==> config.mk <==
export PLATFORM = asap7
export DESIGN_NAME = gpia_wb_port
export DESIGN_NICKNAME = d
export VERILOG_FILES = /design/src/rtl/gpia_pkg.sv /design/src/rtl/gpia_sync_edge.sv /design/src/rtl/gpia_wb_port.sv
export SDC_FILE = /design/constraint.sdc
export NUM_CORES = 1
export LEC_CHECK = 0
export BUFFER_PORTS_ARGS = -buffer_cell BUFx4_ASAP7_75t_R
export CORE_MARGIN = 1
export CORE_UTILIZATION = 35
export CORNER = WC
export CTS_CLUSTER_SIZE = 10
export DETAILED_ROUTE_END_ITERATION = 8
export HOLD_SLACK_MARGIN = 12.0
export PLACE_DENSITY_LB_ADDON = 0.08
export SLEW_MARGIN = 40
export SYNTH_ARGS = -nofsm -noshare
export SYNTH_HDL_FRONTEND = slang
export SYNTH_SLANG_ARGS = --single-unit
export TNS_END_PERCENT = 30
==> constraint.sdc <==
# times in ps, capacitances in fF
create_clock -name clk_i -period 790 [get_ports clk_i]
set_input_delay 197.5 -clock clk_i [delete_from_list [all_inputs] [get_ports clk_i]]
set_output_delay 197.5 -clock clk_i [all_outputs]
set_load 5 [all_outputs]
==> src/rtl/gpia_pkg.sv <==
// rtl/gpia_pkg.sv - shared mode encodings and register map for the GPIA Wishbone port
package gpia_pkg;

  localparam logic [1:0] GPIA_MODE_REPLACE = 2'b00;
  localparam logic [1:0] GPIA_MODE_SET     = 2'b01;
  localparam logic [1:0] GPIA_MODE_CLEAR   = 2'b10;
  localparam logic [1:0] GPIA_MODE_TOGGLE  = 2'b11;

  localparam logic [2:0] ADR_OUT_REPLACE = 3'd0;
  localparam logic [2:0] ADR_OUT_SET     = 3'd1;
  localparam logic [2:0] ADR_OUT_CLEAR   = 3'd2;
  localparam logic [2:0] ADR_OUT_TOGGLE  = 3'd3;
  localparam logic [2:0] ADR_IN          = 3'd4;
  localparam logic [2:0] ADR_EDGE        = 3'd5;
  localparam logic [2:0] ADR_IEN         = 3'd6;
  localparam logic [2:0] ADR_RSVD        = 3'd7;

  // The four output addresses share their low bits with the mode encoding.
  function automatic logic is_out_adr(input logic [2:0] adr);
    return ~adr[2];
  endfunction

endpackage

==> src/rtl/gpia_sync_edge.sv <==
// rtl/gpia_sync_edge.sv - 8-bit multi-flop pin synchroniser with rising-edge detect
module gpia_sync_edge #(
  parameter int SYNC_STAGES = 2
) (
  input  logic       clk_i,
  input  logic       res_i,
  input  logic [7:0] pins_i,
  output logic [7:0] sync_o,
  output logic [7:0] rise_o
);

  logic [7:0] sync_q [SYNC_STAGES];
  logic [7:0] hist_q;

  always_ff @(posedge clk_i or posedge res_i) begin
    if (res_i) begin
      for (int i = 0; i < SYNC_STAGES; i++) sync_q[i] <= '0;
      hist_q <= '0;
    end else begin
      sync_q[0] <= pins_i;
      for (int i = 1; i < SYNC_STAGES; i++) sync_q[i] <= sync_q[i-1];
      hist_q <= sync_q[SYNC_STAGES-1];
    end
  end

  assign sync_o = sync_q[SYNC_STAGES-1];
  assign rise_o = sync_o & ~hist_q;

endmodule

==> src/rtl/gpia_wb_port.sv <==
// rtl/gpia_wb_port.sv - Wishbone classic slave driving one GPIA output byte and edge-interrupt inputs
module gpia_wb_port
  import gpia_pkg::*;
#(
  parameter int SYNC_STAGES = 2
) (
  input  logic       clk_i,
  input  logic       res_i,
  input  logic       wb_cyc_i,
  input  logic       wb_stb_i,
  input  logic       wb_we_i,
  input  logic [2:0] wb_adr_i,
  input  logic [7:0] wb_dat_i,
  output logic [7:0] wb_dat_o,
  output logic       wb_ack_o,
  output logic [1:0] gpia_mode_o,
  output logic [7:0] gpia_d_o,
  output logic       gpia_stb_o,
  input  logic [7:0] gpia_q_i,
  input  logic [7:0] pins_i,
  output logic       irq_o
);

  logic       req;
  logic       wr;
  logic [7:0] sync_pins;
  logic [7:0] rise;
  logic [7:0] status_q;
  logic [7:0] enable_q;
  logic [7:0] w1c_mask;
  logic [7:0] rd_data;

  gpia_sync_edge #(.SYNC_STAGES(SYNC_STAGES)) u_sync (
    .clk_i  (clk_i),
    .res_i  (res_i),
    .pins_i (pins_i),
    .sync_o (sync_pins),
    .rise_o (rise)
  );

  // Gating on ~ack makes a held strobe complete one transfer every two cycles.
  assign req = wb_cyc_i & wb_stb_i & ~wb_ack_o;
  assign wr  = req & wb_we_i;

  always_comb begin
    rd_data = 8'h00;
    case (wb_adr_i)
      ADR_OUT_REPLACE, ADR_OUT_SET,
      ADR_OUT_CLEAR, ADR_OUT_TOGGLE: rd_data = gpia_q_i;
      ADR_IN:                        rd_data = sync_pins;
      ADR_EDGE:                      rd_data = status_q;
      ADR_IEN:                       rd_data = enable_q;
      default:                       rd_data = 8'h00;
    endcase
  end

  always_comb begin
    w1c_mask = 8'h00;
    if (wr && wb_adr_i == ADR_EDGE) w1c_mask = wb_dat_i;
  end

  always_ff @(posedge clk_i or posedge res_i) begin
    if (res_i) begin
      wb_ack_o    <= 1'b0;
      wb_dat_o    <= 8'h00;
      gpia_mode_o <= GPIA_MODE_REPLACE;
      gpia_d_o    <= 8'h00;
      gpia_stb_o  <= 1'b0;
    end else begin
      wb_ack_o   <= req;
      wb_dat_o   <= (req && !wb_we_i) ? rd_data : 8'h00;
      gpia_stb_o <= wr && is_out_adr(wb_adr_i);
      if (wr && is_out_adr(wb_adr_i)) begin
        gpia_mode_o <= wb_adr_i[1:0];
        gpia_d_o    <= wb_dat_i;
      end
    end
  end

  // New edges are OR-ed in after the clear so a colliding edge survives.
  always_ff @(posedge clk_i or posedge res_i) begin
    if (res_i) begin
      status_q <= 8'h00;
      enable_q <= 8'h00;
      irq_o    <= 1'b0;
    end else begin
      status_q <= (status_q & ~w1c_mask) | rise;
      if (wr && wb_adr_i == ADR_IEN) enable_q <= wb_dat_i;
      irq_o <= |(status_q & enable_q);
    end
  end

endmodule

Yosys cells after proc, flatten, opt, wreduce, memory -nomap -nowiden
Index checks and enable logic that the tools add are counted.
Word-level totals
  flip-flop bits (word level): 61
  bits of input ports: 32
  output and inout port bits: 21
  logic and storage cells: 39
Operators by class
  equality and inequality tests: 6
  muxes and demuxes: 3
  bitwise logic cells: 11
  reduce and logical (&&, ||, !) cells: 8
Operators by type and width (count)
  8-bit one-hot mux with 4 select lines: 1
  8-bit bitwise AND: 3
  8-bit 2-to-1 mux: 2
  8-bit inverter: 2
  3-bit equality test, second input constant: 3
  8-bit OR: 1
  8-bit OR reduction: 1
  3-bit by 2-bit equality test with 1-bit output, second input constant: 2
  1-bit logical AND: 4
  4-bit OR reduction: 1
  1-bit bitwise AND: 3
  3-bit by 1-bit equality test with 1-bit output, second input constant: 1
  3-bit logical NOT: 1
  1-bit inverter: 2
  1-bit logical NOT: 1

Logic depth before layout (Yosys ltp)
Gate-level depths: netlist of run 1.
  depth after elaboration: 8
  depth in mapped cells: 6
  mapped depth without buffers: 5

Modules after synthesis
Synthesis of run 1 repeated with hierarchy kept, for this count alone.
Unflattened totals
  cells, all modules: 265
  area total of the unflattened synthesis: 41.699 µm²
Modules (own cells, without submodules)
  gpia_wb_port: times used 1, cells each 207, area an instance 29.714 µm², sequential area each 14.026 µm²
  gpia_sync_edge: times used 1, cells each 58, area an instance 11.985 µm², sequential area each 9.098 µm²

Least setup slack after synthesis of run 1
No wires, ideal clock.
  path type: input to register
  from: in wb_adr_i[0]
  to: reg enable_q[7]
  library setup time: 34.0 ps
  arrival time: 413.8 ps
  data required time: 756.0 ps
  path slack: 342.2 ps
  stages: 6
  buffers on the path: 3
  cells stage by stage: BUFx3 > OR5x1 > BUFx6f > BUFx12f > NAND2x1 > OA21x2
On the way
  word-level cells in the longest chain between the ends: 2
RTL lines
  start: declaration: line gpia_wb_port.sv:12  | input logic [2:0] wb_adr_i,
  3-bit equality test: line gpia_wb_port.sv:88  | if (wr && wb_adr_i == ADR_IEN) enable_q <= wb_dat_i;
  1-bit logical AND: line gpia_wb_port.sv:88
  end signal: assignment: line gpia_wb_port.sv:88
  end: declaration: line gpia_wb_port.sv:29  | logic [7:0] enable_q;
No other way between the ends.
A chain may end at the register's enable or synchronous reset.

Worst setup path after layout of run 1
  from: reg wb_ack_o
  to: out wb_ack_o
RTL lines
  start: declaration: line gpia_wb_port.sv:15  | output logic wb_ack_o,
  start signal: assignment: line gpia_wb_port.sv:70  | wb_ack_o <= req;
No word-level cell between the ends.

==> flow_summary.yaml, run 1 <==
global_route:
  grt_pass1_wl_um: 1070
  grt.overflow.total: 0
  grt_pass1_vias: 2213
  grt_max_degree: 48
  grt.total_usage: 0.0584
run_status:
  outcome: "complete, no violations"
floorplan:
  fp.dieW_um: 12.2
  dieArea_um2: 148
  num_io_pins: 53
  core_region_area_um2: 101
  start_util: 0.359
  die_y_um: 12.2
  rows: 37
timing:
  finClkSkew_ps: 8.41
  fin_crit_sh: 0.586
  tns_ps: 0
  min_period_ps: 463
  rsz0062_at_grt: "false"
  fin_hold_ws_ps: 58.1
  drv_slew: 0
  fmaxAchievable_ghz: 2.16
  maxSlewHeadroom: 0.493
  setup_violations: 0
  tightest_slew_ps: 162
  hold_viol: 0
job:
  maxCapViolCount: 0
drt:
  routed_via_density: 5.50
  drt_wl_total_um: 643
  wl_m4_um: 46
  vias: 2270
  drc: 0
  wl_m2_um: 263
  postRouteAntennaNets: 0
  firstDrtPassIters: 3
  drt_iter0_markers: 71
  dr_wl_m3_um: 294
  wl_per_cell_um: 1.56
clock_network:
  cts_setup_buffers: 0
  cts_sinks: 61
  postCtsHoldBufs: 0
  cts_made_buffers: 9
  ctsResizeCount: 0
  cts.path.max_buffers: 2
  htree_levels: 3
  clkLatencyLatePin_ps: 94
  cts_tree: "done"
  cts_root_buffer: "BUFx2"
  path_clk_slew_ps: 48
logic_synthesis:
  synth_cell_type_count: 27
  async_flop_share: 1.00
  synth_area_per_cell_um2: 0.170
  yosysWarnings: 1
  synth_area_leader_cell: "DFFASRHQNx1"
  syn_inst: 213
  syn_area_um2: 36.2
  synth-seq-cells: 61
  ys_top_cells_by_area: "DFFASRHQNx1 (64%), OA21x2 (7.3%), INVx1 (5.7%), AO32x1 (3.2%), NAND2x1 (2.7%)"
  synth_top_area_share: 0.639
  ys_seq_area_frac: 0.639
  synthFlopType: "DFFASRHQNx1"
layout:
  nets: 366
  areaGrowthSynthToFinish_pct: 31.2
  n_antenna_cell: 0
  fin_cells: 413
  fill_cells: 586
  drive_gt1_frac: 0.342
  fin_util: 0.470
critical_path:
  worstPathRequired_ps: 593
  crit_type: "reg -> out"
  timing.rr.end: "enable_q[0]"
  crit_path_top_delay_cell: "DFFASRHQNx1"
  rr_worst_depth: 6
  cp_max_fo: 2
  cpPeakStageDelay_ps: 108
  cp.arrival_ps: 266
  r2r_start: "wb_ack_o"
  r2r_slack_ps: 389
  startpoint_type: "flop"
  critPathLaunch: "wb_ack_o"
  end_kind: "output pin"
  cp_cell_sequence: "INVx1 -> BUFx4"
placed_design:
  dp_hpwl_um: 495
  io_buffers: 52
  globalplace.congestion: 0.532
  dp.cells: 397
power:
  switching_power_w: 0.0000455
  p_clk_frac: 0.324
  powerDensity_nw_per_um2: 3180
  p_sw_frac: 0.301
  peakVddDrop_mv: 1.17
  p_seq_frac: 0.461
  power_w: 0.000151
  power_frac_comb: 0.214
  p_leak_nw: 444
  p_int_w: 0.000105
worst_hold_path:
  whs_path_depth: 1
  worstHoldEndpoint: "u_sync.sync_o[6]"
  hold_start: "u_sync.sync_q[14]"
  hold_path_class: "reg -> reg"
[worst max-delay path: cells and delay by family, from the launching register on]
family   cells  cell delay (ps)
buf+inv      2               65
flops        1              108
[cells by family after synthesis]
logic type,count (synthesis),share of synthesized area
compound gates,62,0.187
buf+inv,56,0.0822
flops,61,0.639
other cells,1,0.00121
simple gates,33,0.0907
[sequential cells by signal, indices dropped and copies added, names as in the netlist]
signal         flops
status_q           8
irq_o              1
wb_ack_o           1
u_sync.sync_q      8
u_sync.sync_o      8
gpia_mode_o        2
u_sync.hist_q      8
wb_dat_o           8
enable_q           8
gpia_stb_o         1
gpia_d_o           8
[cell usage in the layout (no fill, tap or decap)]
cell type and count:
DFFASRHQNx1 61, TIEHIx1 61, BUFx4 52, INVx1 46
OA21x2 26, BUFx2 12, NAND2x1 11, AO32x1 10
OR2x2 8, AOI21x1 8, AO21x1 8, INVx3 4
OR4x1 4, OAI21x1 4, OAI22x1 4, AND2x2 3
BUFx10 3, OR3x1 2, INVx2 2, BUFx3 2
NAND3x1 1, OR5x1 1, AND5x2 1, OA211x2 1
AND3x1 1, OR4x2 1, AO22x1 1, INVx4 1
[cells in the mapped netlist (all sizes together) (2+ instances only)]
cell type,count
AOI21,8
OR4,5
DFFASRHQN,61
AND2,3
AO21,8
NAND2,11
OAI21,4
OR3,2
OA21,26
AO32,10
OAI22,4
INV,51
BUF,5
OR2,8
[how the worst max path moves through the flow]
| stage | end | cells past startpoint |
|---|---|---|
| 2_1_floorplan | enable_q[0] | 1 |
| 3_3_place_gp | enable_q[0] | 5 |
| 3_5_place_dp | enable_q[0] | 7 |
| 4_1_cts | wb_ack_o | 2 |
| 5_1_grt | wb_ack_o | 2 |
| 6_report | wb_ack_o | 2 |
[through the flow]
stage	worst slack (ps)	instance area (µm²)
2_1_floorplan	318	38.8
3_3_place_gp	267	45.7
3_5_place_dp	251	45.9
4_1_cts	322	47.5
5_1_grt	309	47.5
6_report	327	47.5
[final cells by class]
| type | instances | area, µm² | area share |
|---|---|---|---|
| clock inverters | 2 | 0.146 | 0.00307 |
| repair buffers | 55 | 5.55 | 0.117 |
| tie cells | 61 | 2.67 | 0.0562 |
| well taps | 74 | 2.16 | 0.0455 |
| clock buffers | 14 | 1.41 | 0.0298 |
| multi-input cells | 95 | 10.0 | 0.211 |
| flip-flops and latches | 61 | 23.1 | 0.487 |
| inverters | 51 | 2.36 | 0.0498 |
[power by group through the flow]
stage,Clock (W),Sequential (W),Combinational (W)
after global placement,0,0.0000715,0.0000324
after floorplan,0,0.0000712,0.0000216
after CTS,0.0000502,0.0000697,0.0000327
after global routing,0.0000523,0.0000701,0.0000343
final,0.0000489,0.0000697,0.0000324
after detailed placement,0,0.0000714,0.0000327
[metal layers]
layer,share of wire,GRT usage
M2,0.41,0.128
M3,0.46,0.104
M4,0.072,0.0247
M5,0.059,0.0350
M6,0,0
M7,0,0
(Power assumes the default switching activity.)
==> run 2, diff against run 1 <==
--- a/config.mk
+++ b/config.mk
@@ -5,6 +5,7 @@
 export SDC_FILE = /design/constraint.sdc
 export NUM_CORES = 1
 export LEC_CHECK = 0
+export ABC_AREA = 1
 export BUFFER_PORTS_ARGS = -buffer_cell BUFx4_ASAP7_75t_R
 export CORE_MARGIN = 1
 export CORE_UTILIZATION = 35
==> constraint.sdc (replaced) <==
# times in ps, capacitances in fF
create_clock -name clk_i -period 380 [get_ports clk_i]
set_input_delay 95 -clock clk_i [delete_from_list [all_inputs] [get_ports clk_i]]
set_output_delay 95 -clock clk_i [all_outputs]
set_load 5 [all_outputs]
==> flow_summary.yaml, run 2 <==
run_status:
  outcome: "complete, no violations"
drt:
  wl_per_cell_um: 1.55
  vias: 2415
  routed_via_density: 5.31
  postRouteAntennaNets: 0
  drc: 0
  drt_wl_total_um: 707
  firstDrtPassIters: 3
  drt_iter0_markers: 23
critical_path:
  cp_max_fo: 2
  worstPathRequired_ps: 285
  crit_type: "reg -> out"
  critPathLaunch: "gpia_d_o[0]"
  cp_top_family: "flip-flops"
  cp_cell_sequence: "INVx1 -> BUFx4"
  startpoint_type: "flop"
  crit_buf_inv: 2
  cp.arrival_ps: 263
  cpPeakStageDelay_ps: 92
  end_kind: "output pin"
  r2r_start: "wb_ack_o"
  crit_path_top_delay_cell: "DFFASRHQNx1"
timing:
  fin_crit_sh: 0.941
  rsz0062_at_grt: "false"
  finClkSkew_ps: 8.74
  setup_violations: 0
  fmaxAchievable_ghz: 2.80
  min_period_ps: 358
  tightest_slew_ps: 129
  maxSlewHeadroom: 0.596
  fin_hold_ws_ps: 33.1
  tns_ps: 0
  drv_slew: 0
  hold_viol: 0
layout:
  final-seq-area_um2: 23.1
  layout_common_cells: "INVx1 (62), DFFASRHQNx1 (61), TIEHIx1 (61), BUFx4 (52), NAND2x1 (38)"
  drive_gt1_frac: 0.264
  areaGrowthSynthToFinish_pct: 32.4
  nets: 407
  fin_cells: 455
  n_antenna_cell: 0
  layout_commonest_cell: "INVx1"
  multi_input_area_um2: 11.7
  fill_cells: 618
  final_area_um2: 51.3
logic_synthesis:
  synthFlopType: "DFFASRHQNx1"
  ys_seq_area_frac: 0.596
  synth_top_area_share: 0.596
  ys_top_cells_by_area: "DFFASRHQNx1 (60%), NAND2x1 (8.6%), OAI21x1 (7.8%), INVx1 (7.1%), AOI22x1 (6.8%)"
  synth_cell_type_count: 17
  synth_area_leader_cell: "DFFASRHQNx1"
  synth_commonest_cells: "INVx1 (63), DFFASRHQNx1 (61), NAND2x1 (38)"
  synth.most_common_cell: "INVx1"
  synth_area_per_cell_um2: 0.163
  async_flop_share: 1.00
  synth-seq-cells: 61
  syn_area_um2: 38.8
  yosysWarnings: 1
  syn_inst: 238
clock_network:
  cts.path.max_buffers: 2
  ctsResizeCount: 0
  cts_made_buffers: 9
  cts_root_buffer: "BUFx2"
  clkLatencyLatePin_ps: 93
  cts_tree: "done"
  path_clk_slew_ps: 48
  cts_sinks: 61
  htree_levels: 3
placed_design:
  dp_hpwl_um: 513
  dp.cells: 431
  io_buffers: 52
  globalplace.congestion: 0.527
  placedInstanceArea_um2: 49.2
floorplan:
  fp.dieW_um: 12.5
  num_io_pins: 53
  dieArea_um2: 157
  die_y_um: 12.5
  start_util: 0.361
  core_region_area_um2: 107
  rows: 38
power:
  powerDensity_nw_per_um2: 6190
  p_leak_nw: 483
  peakVddDrop_mv: 1.97
worst_hold_path:
  hold_path_class: "in -> reg"
  hold_start: "wb_adr_i[0]"
global_route:
  grt_pass1_wl_um: 1150
  grt_pass1_vias: 2352
  grt.overflow.total: 0
  grt_max_degree: 29
  grt.total_usage: 0.0607
job:
  maxCapViolCount: 0
run 2: worst reg2reg max path, stage delays in order, from the launching register on:
cell and delay [ps]:
DFFASRHQNx1 100, INVx3 15, BUFx2 37, NOR3x2 35
NAND2x1 27, BUFx2 43, BUFx2 41, OAI21x1 19
run 2: kinds of logic (layout without fill, tap and decap cells):
group	count (synthesis)	after routing	share of synthesized area
buf+inv	73	154	0.100
flops	61	61	0.596
compound gates	52	52	0.170
simple gates	51	51	0.132
other cells	1	61	0.00113
run 2: metrics by stage:
stage          power, W   util  worst slack, ps
6_report       0.000318  0.477             22.4
5_1_grt        0.000331  0.477             4.20
4_1_cts        0.000321  0.477             5.06
3_5_place_dp   0.000222  0.458             30.1
3_3_place_gp   0.000222  0.458             30.3
2_1_floorplan  0.000197      -             10.1
run 2: per-layer routing:
layer / GRT usage / share of wire / wire (µm) / vias up
M1: - / - / - / 930
M3: 0.106 / 0.43 / 304 / 106
M4: 0.0260 / 0.088 / 62 / 35
M5: 0.0299 / 0.051 / 36 / 0
M2: 0.142 / 0.43 / 304 / 1344
M7: 0 / 0 / 0 / -
M6: 0 / 0 / 0 / 0
run 2: path summary, 6_finish.rpt:
check | slack [ps] | cells after the start | endpoint
worst max register to register | 33 | 7 | gpia_d_o[5]
worst min-delay path | 33 | 3 | gpia_mode_o[0]
worst min register to register | 59 | 1 | u_sync.sync_o[4]
max in group asynchronous | 230 | 3 | gpia_d_o[3]
min in group asynchronous | 36 | 2 | u_sync.sync_q[13]
worst max-delay path | 22 | 2 | gpia_d_o[0]
run 2: cell type report:
class                           instances  area share
Tap cell                               76      0.0432
Inverter                               67      0.0594
Sequential cell                        61       0.451
Multi-Input combinational cell        103       0.228
Clock buffer                           15      0.0284
Tie cell                               61      0.0520
Timing Repair Buffer                   72       0.138
run 2: repair_timing:
item | in CTS | in global routing
setup endpoints to repair | 0 | 1
hold endpoints to repair | 8 | 0
hold buffers | 8 | 0
setup buffers | 0 | 1
run 2: report_power, final:
part	internal, W	total (W)	switching (W)
clock network	0.0000485	0.0000987	0.0000502
registers	0.000131	0.000135	0.00000373
logic	0.0000331	0.0000840	0.0000506
total	0.000213	0.000318	0.000104
==> run 3, diff against run 2 <==
--- a/config.mk
+++ b/config.mk
@@ -17,5 +17,7 @@
 export SLEW_MARGIN = 40
 export SYNTH_ARGS = -nofsm -noshare
 export SYNTH_HDL_FRONTEND = slang
+export SYNTH_HIERARCHICAL = 1
+export SYNTH_MINIMUM_KEEP_SIZE = 0
 export SYNTH_SLANG_ARGS = --single-unit
 export TNS_END_PERCENT = 30
==> flow_summary.yaml, run 3 <==
timing:
  tightest_slew_ps: 163
  hold_viol: 0
  setup_violations: 0
  rsz0062_at_grt: "false"
  drv_slew: 0
  tns_ps: 0
  min_period_ps: 361
  fin_crit_sh: 0.950
  finClkSkew_ps: 5.96
  fmaxAchievable_ghz: 2.77
  maxSlewHeadroom: 0.491
logic_synthesis:
  ys_top_cells_by_area: "DFFASRHQNx1 (57%), OAI21x1 (7.4%), AOI22x1 (6.1%), NAND2x1 (6.0%), INVx1 (5.9%)"
  synthFlopType: "DFFASRHQNx1"
  async_flop_share: 1.00
  synth_area_leader_cell: "DFFASRHQNx1"
  synth_cell_type_count: 19
  synth_area_per_cell_um2: 0.156
  synth-seq-cells: 61
  synth_top_area_share: 0.565
  synth_commonest_cells: "DFFASRHQNx1 (61), INVx1 (55), NAND2x1 (28)"
  synth.most_common_cell: "DFFASRHQNx1"
  syn_inst: 263
  syn_area_um2: 40.9
  yosysWarnings: 33
  ys_seq_area_frac: 0.565
power:
  peakVddDrop_mv: 2.27
  p_leak_nw: 511
  powerDensity_nw_per_um2: 6430
layout:
  drive_gt1_frac: 0.335
  final-seq-area_um2: 23.1
  nets: 421
  fin_util: 0.469
  fill_cells: 624
  layout_common_cells: "BUFx4 (61), DFFASRHQNx1 (61), TIEHIx1 (61), INVx1 (54)"
  areaGrowthSynthToFinish_pct: 29.7
  multi_input_area_um2: 12.1
  n_antenna_cell: 0
clock_network:
  cts_sinks: 61
  htree_levels: 3
  path_clk_slew_ps: 32
  cts_tree: "done"
  cts_made_buffers: 9
  ctsResizeCount: 0
  cts_root_buffer: "BUFx4"
  cts.path.max_buffers: 2
  clkLatencyLatePin_ps: 88
placed_design:
  io_buffers: 52
  dp_hpwl_um: 555
  globalplace.congestion: 0.505
drt:
  vias: 2457
  firstDrtPassIters: 4
  wl_m2_um: 319
  wl_m4_um: 54
  routed_via_density: 5.21
  drc: 0
  drt_wl_total_um: 733
  drt_iter0_markers: 32
  wl_per_cell_um: 1.55
  dr_wl_m3_um: 331
  postRouteAntennaNets: 0
floorplan:
  num_io_pins: 53
  start_util: 0.362
  rows: 39
  core_region_area_um2: 113
  dieArea_um2: 164
  fp.dieW_um: 12.8
  die_y_um: 12.8
critical_path:
  cp_max_fo: 3
  worstPathRequired_ps: 285
  rr_worst_depth: 6
  r2r_slack_ps: 63
  startpoint_type: "flop"
  timing.rr.end: "gpia_d_o[5]"
  cp.arrival_ps: 266
  crit_type: "reg -> out"
  r2r_start: "wb_ack_o"
  end_kind: "output pin"
global_route:
  grt_pass1_wl_um: 1180
  grt.total_usage: 0.0591
  grt_max_degree: 25
  grt_pass1_vias: 2296
  grt.overflow.total: 0
worst_hold_path:
  whs_path_depth: 2
  worstHoldEndpoint: "u_sync/sync_q[9]"
  hold_path_class: "in -> reg"
  hold_start: "pins_i[1]"
run_status:
  outcome: "complete, no violations"
job:
  maxCapViolCount: 0
==> run 3: cell types whose count changed after synthesis, sizes merged <==
cell / previous run / this run
AO22: 0 / 2
TIEHI: 1 / 2
BUF: 6 / 14
NAND2: 44 / 34
AND3: 5 / 4
INV: 67 / 84
AOI22: 18 / 17
NOR2: 1 / 10
==> run 3: layout make-up <==
class | count | area share
timing repair buffer | 70 | 0.129
clock inverter | 2 | 0.00275
sequential | 61 | 0.436
clock buffer | 14 | 0.0330
tie | 61 | 0.0503
tap | 78 | 0.0429
multi-input combinational | 102 | 0.229
inverter | 84 | 0.0780
==> run 3: report_power, final <==
| group | internal (W) | switching [W] | leakage (nW) | total [W] |
|---|---|---|---|---|
| sequential | 0.000131 | 0.00000517 | 145 | 0.000137 |
| combinational | 0.0000335 | 0.0000507 | 332 | 0.0000845 |
| clock | 0.0000678 | 0.0000523 | 33.0 | 0.000120 |
==> run 3: kinds of logic (layout without fill, tap and decap cells) <==
kind of cell / Yosys count / count (layout) / share of synthesized area
buf+inv: 98 / 170 / 0.136
flops: 61 / 61 / 0.565
compound gates: 53 / 53 / 0.164
simple gates: 49 / 49 / 0.133
other cells: 2 / 61 / 0.00214
==> run 3: worst max-delay path by stage <==
| stage | start | depth (start not counted) | endpoint | slack (ps) |
|---|---|---|---|---|
| 6_report | wb_ack_o | 2 | wb_ack_o | 19 |
| 3_5_place_dp | wb_cyc_i | 7 | gpia_d_o[4] | 26 |
| 2_1_floorplan | wb_ack_o | 6 | gpia_d_o[0] | 53 |
| 3_3_place_gp | wb_cyc_i | 7 | gpia_d_o[5] | 29 |
| 4_1_cts | wb_ack_o | 2 | wb_ack_o | 14 |
| 5_1_grt | wb_ack_o | 2 | wb_ack_o | 6 |
==> run 3: repair_timing <==
| action | CTS | global route |
|---|---|---|
| hold endpoints to repair | 2 | 6 |
| setup buffers | 0 | 0 |
| hold buffers | 2 | 6 |
==> run 3: worst max-delay path: stages (launching register included) <==
cell and delay (ps):
DFFASRHQNx1 102, INVx3 27, BUFx4 48
==> run 3: stage by stage <==
stage	setup slack (ps)	total power [W]	cell area, µm²	cells	hold slack [ps]
CTS	14.2	0.000344	52.6	466	12.6
detailed placement	26.1	0.000224	50.6	448	70.6
floorplan	52.8	0.000200	43.5	322	70.1
global placement	28.8	0.000224	50.6	448	70.4
finish	18.9	0.000341	53.1	472	40.2
global route	6.18	0.000354	53.1	472	31.9
==> run 3: layer usage <==
metal,part of all wire,global-route usage,up-vias
M1,-,-,959
M6,0,0,0
M7,0,0,-
M2,0.44,0.143,1363
M5,0.037,0.0266,0
M3,0.45,0.104,101
M4,0.074,0.0194,34
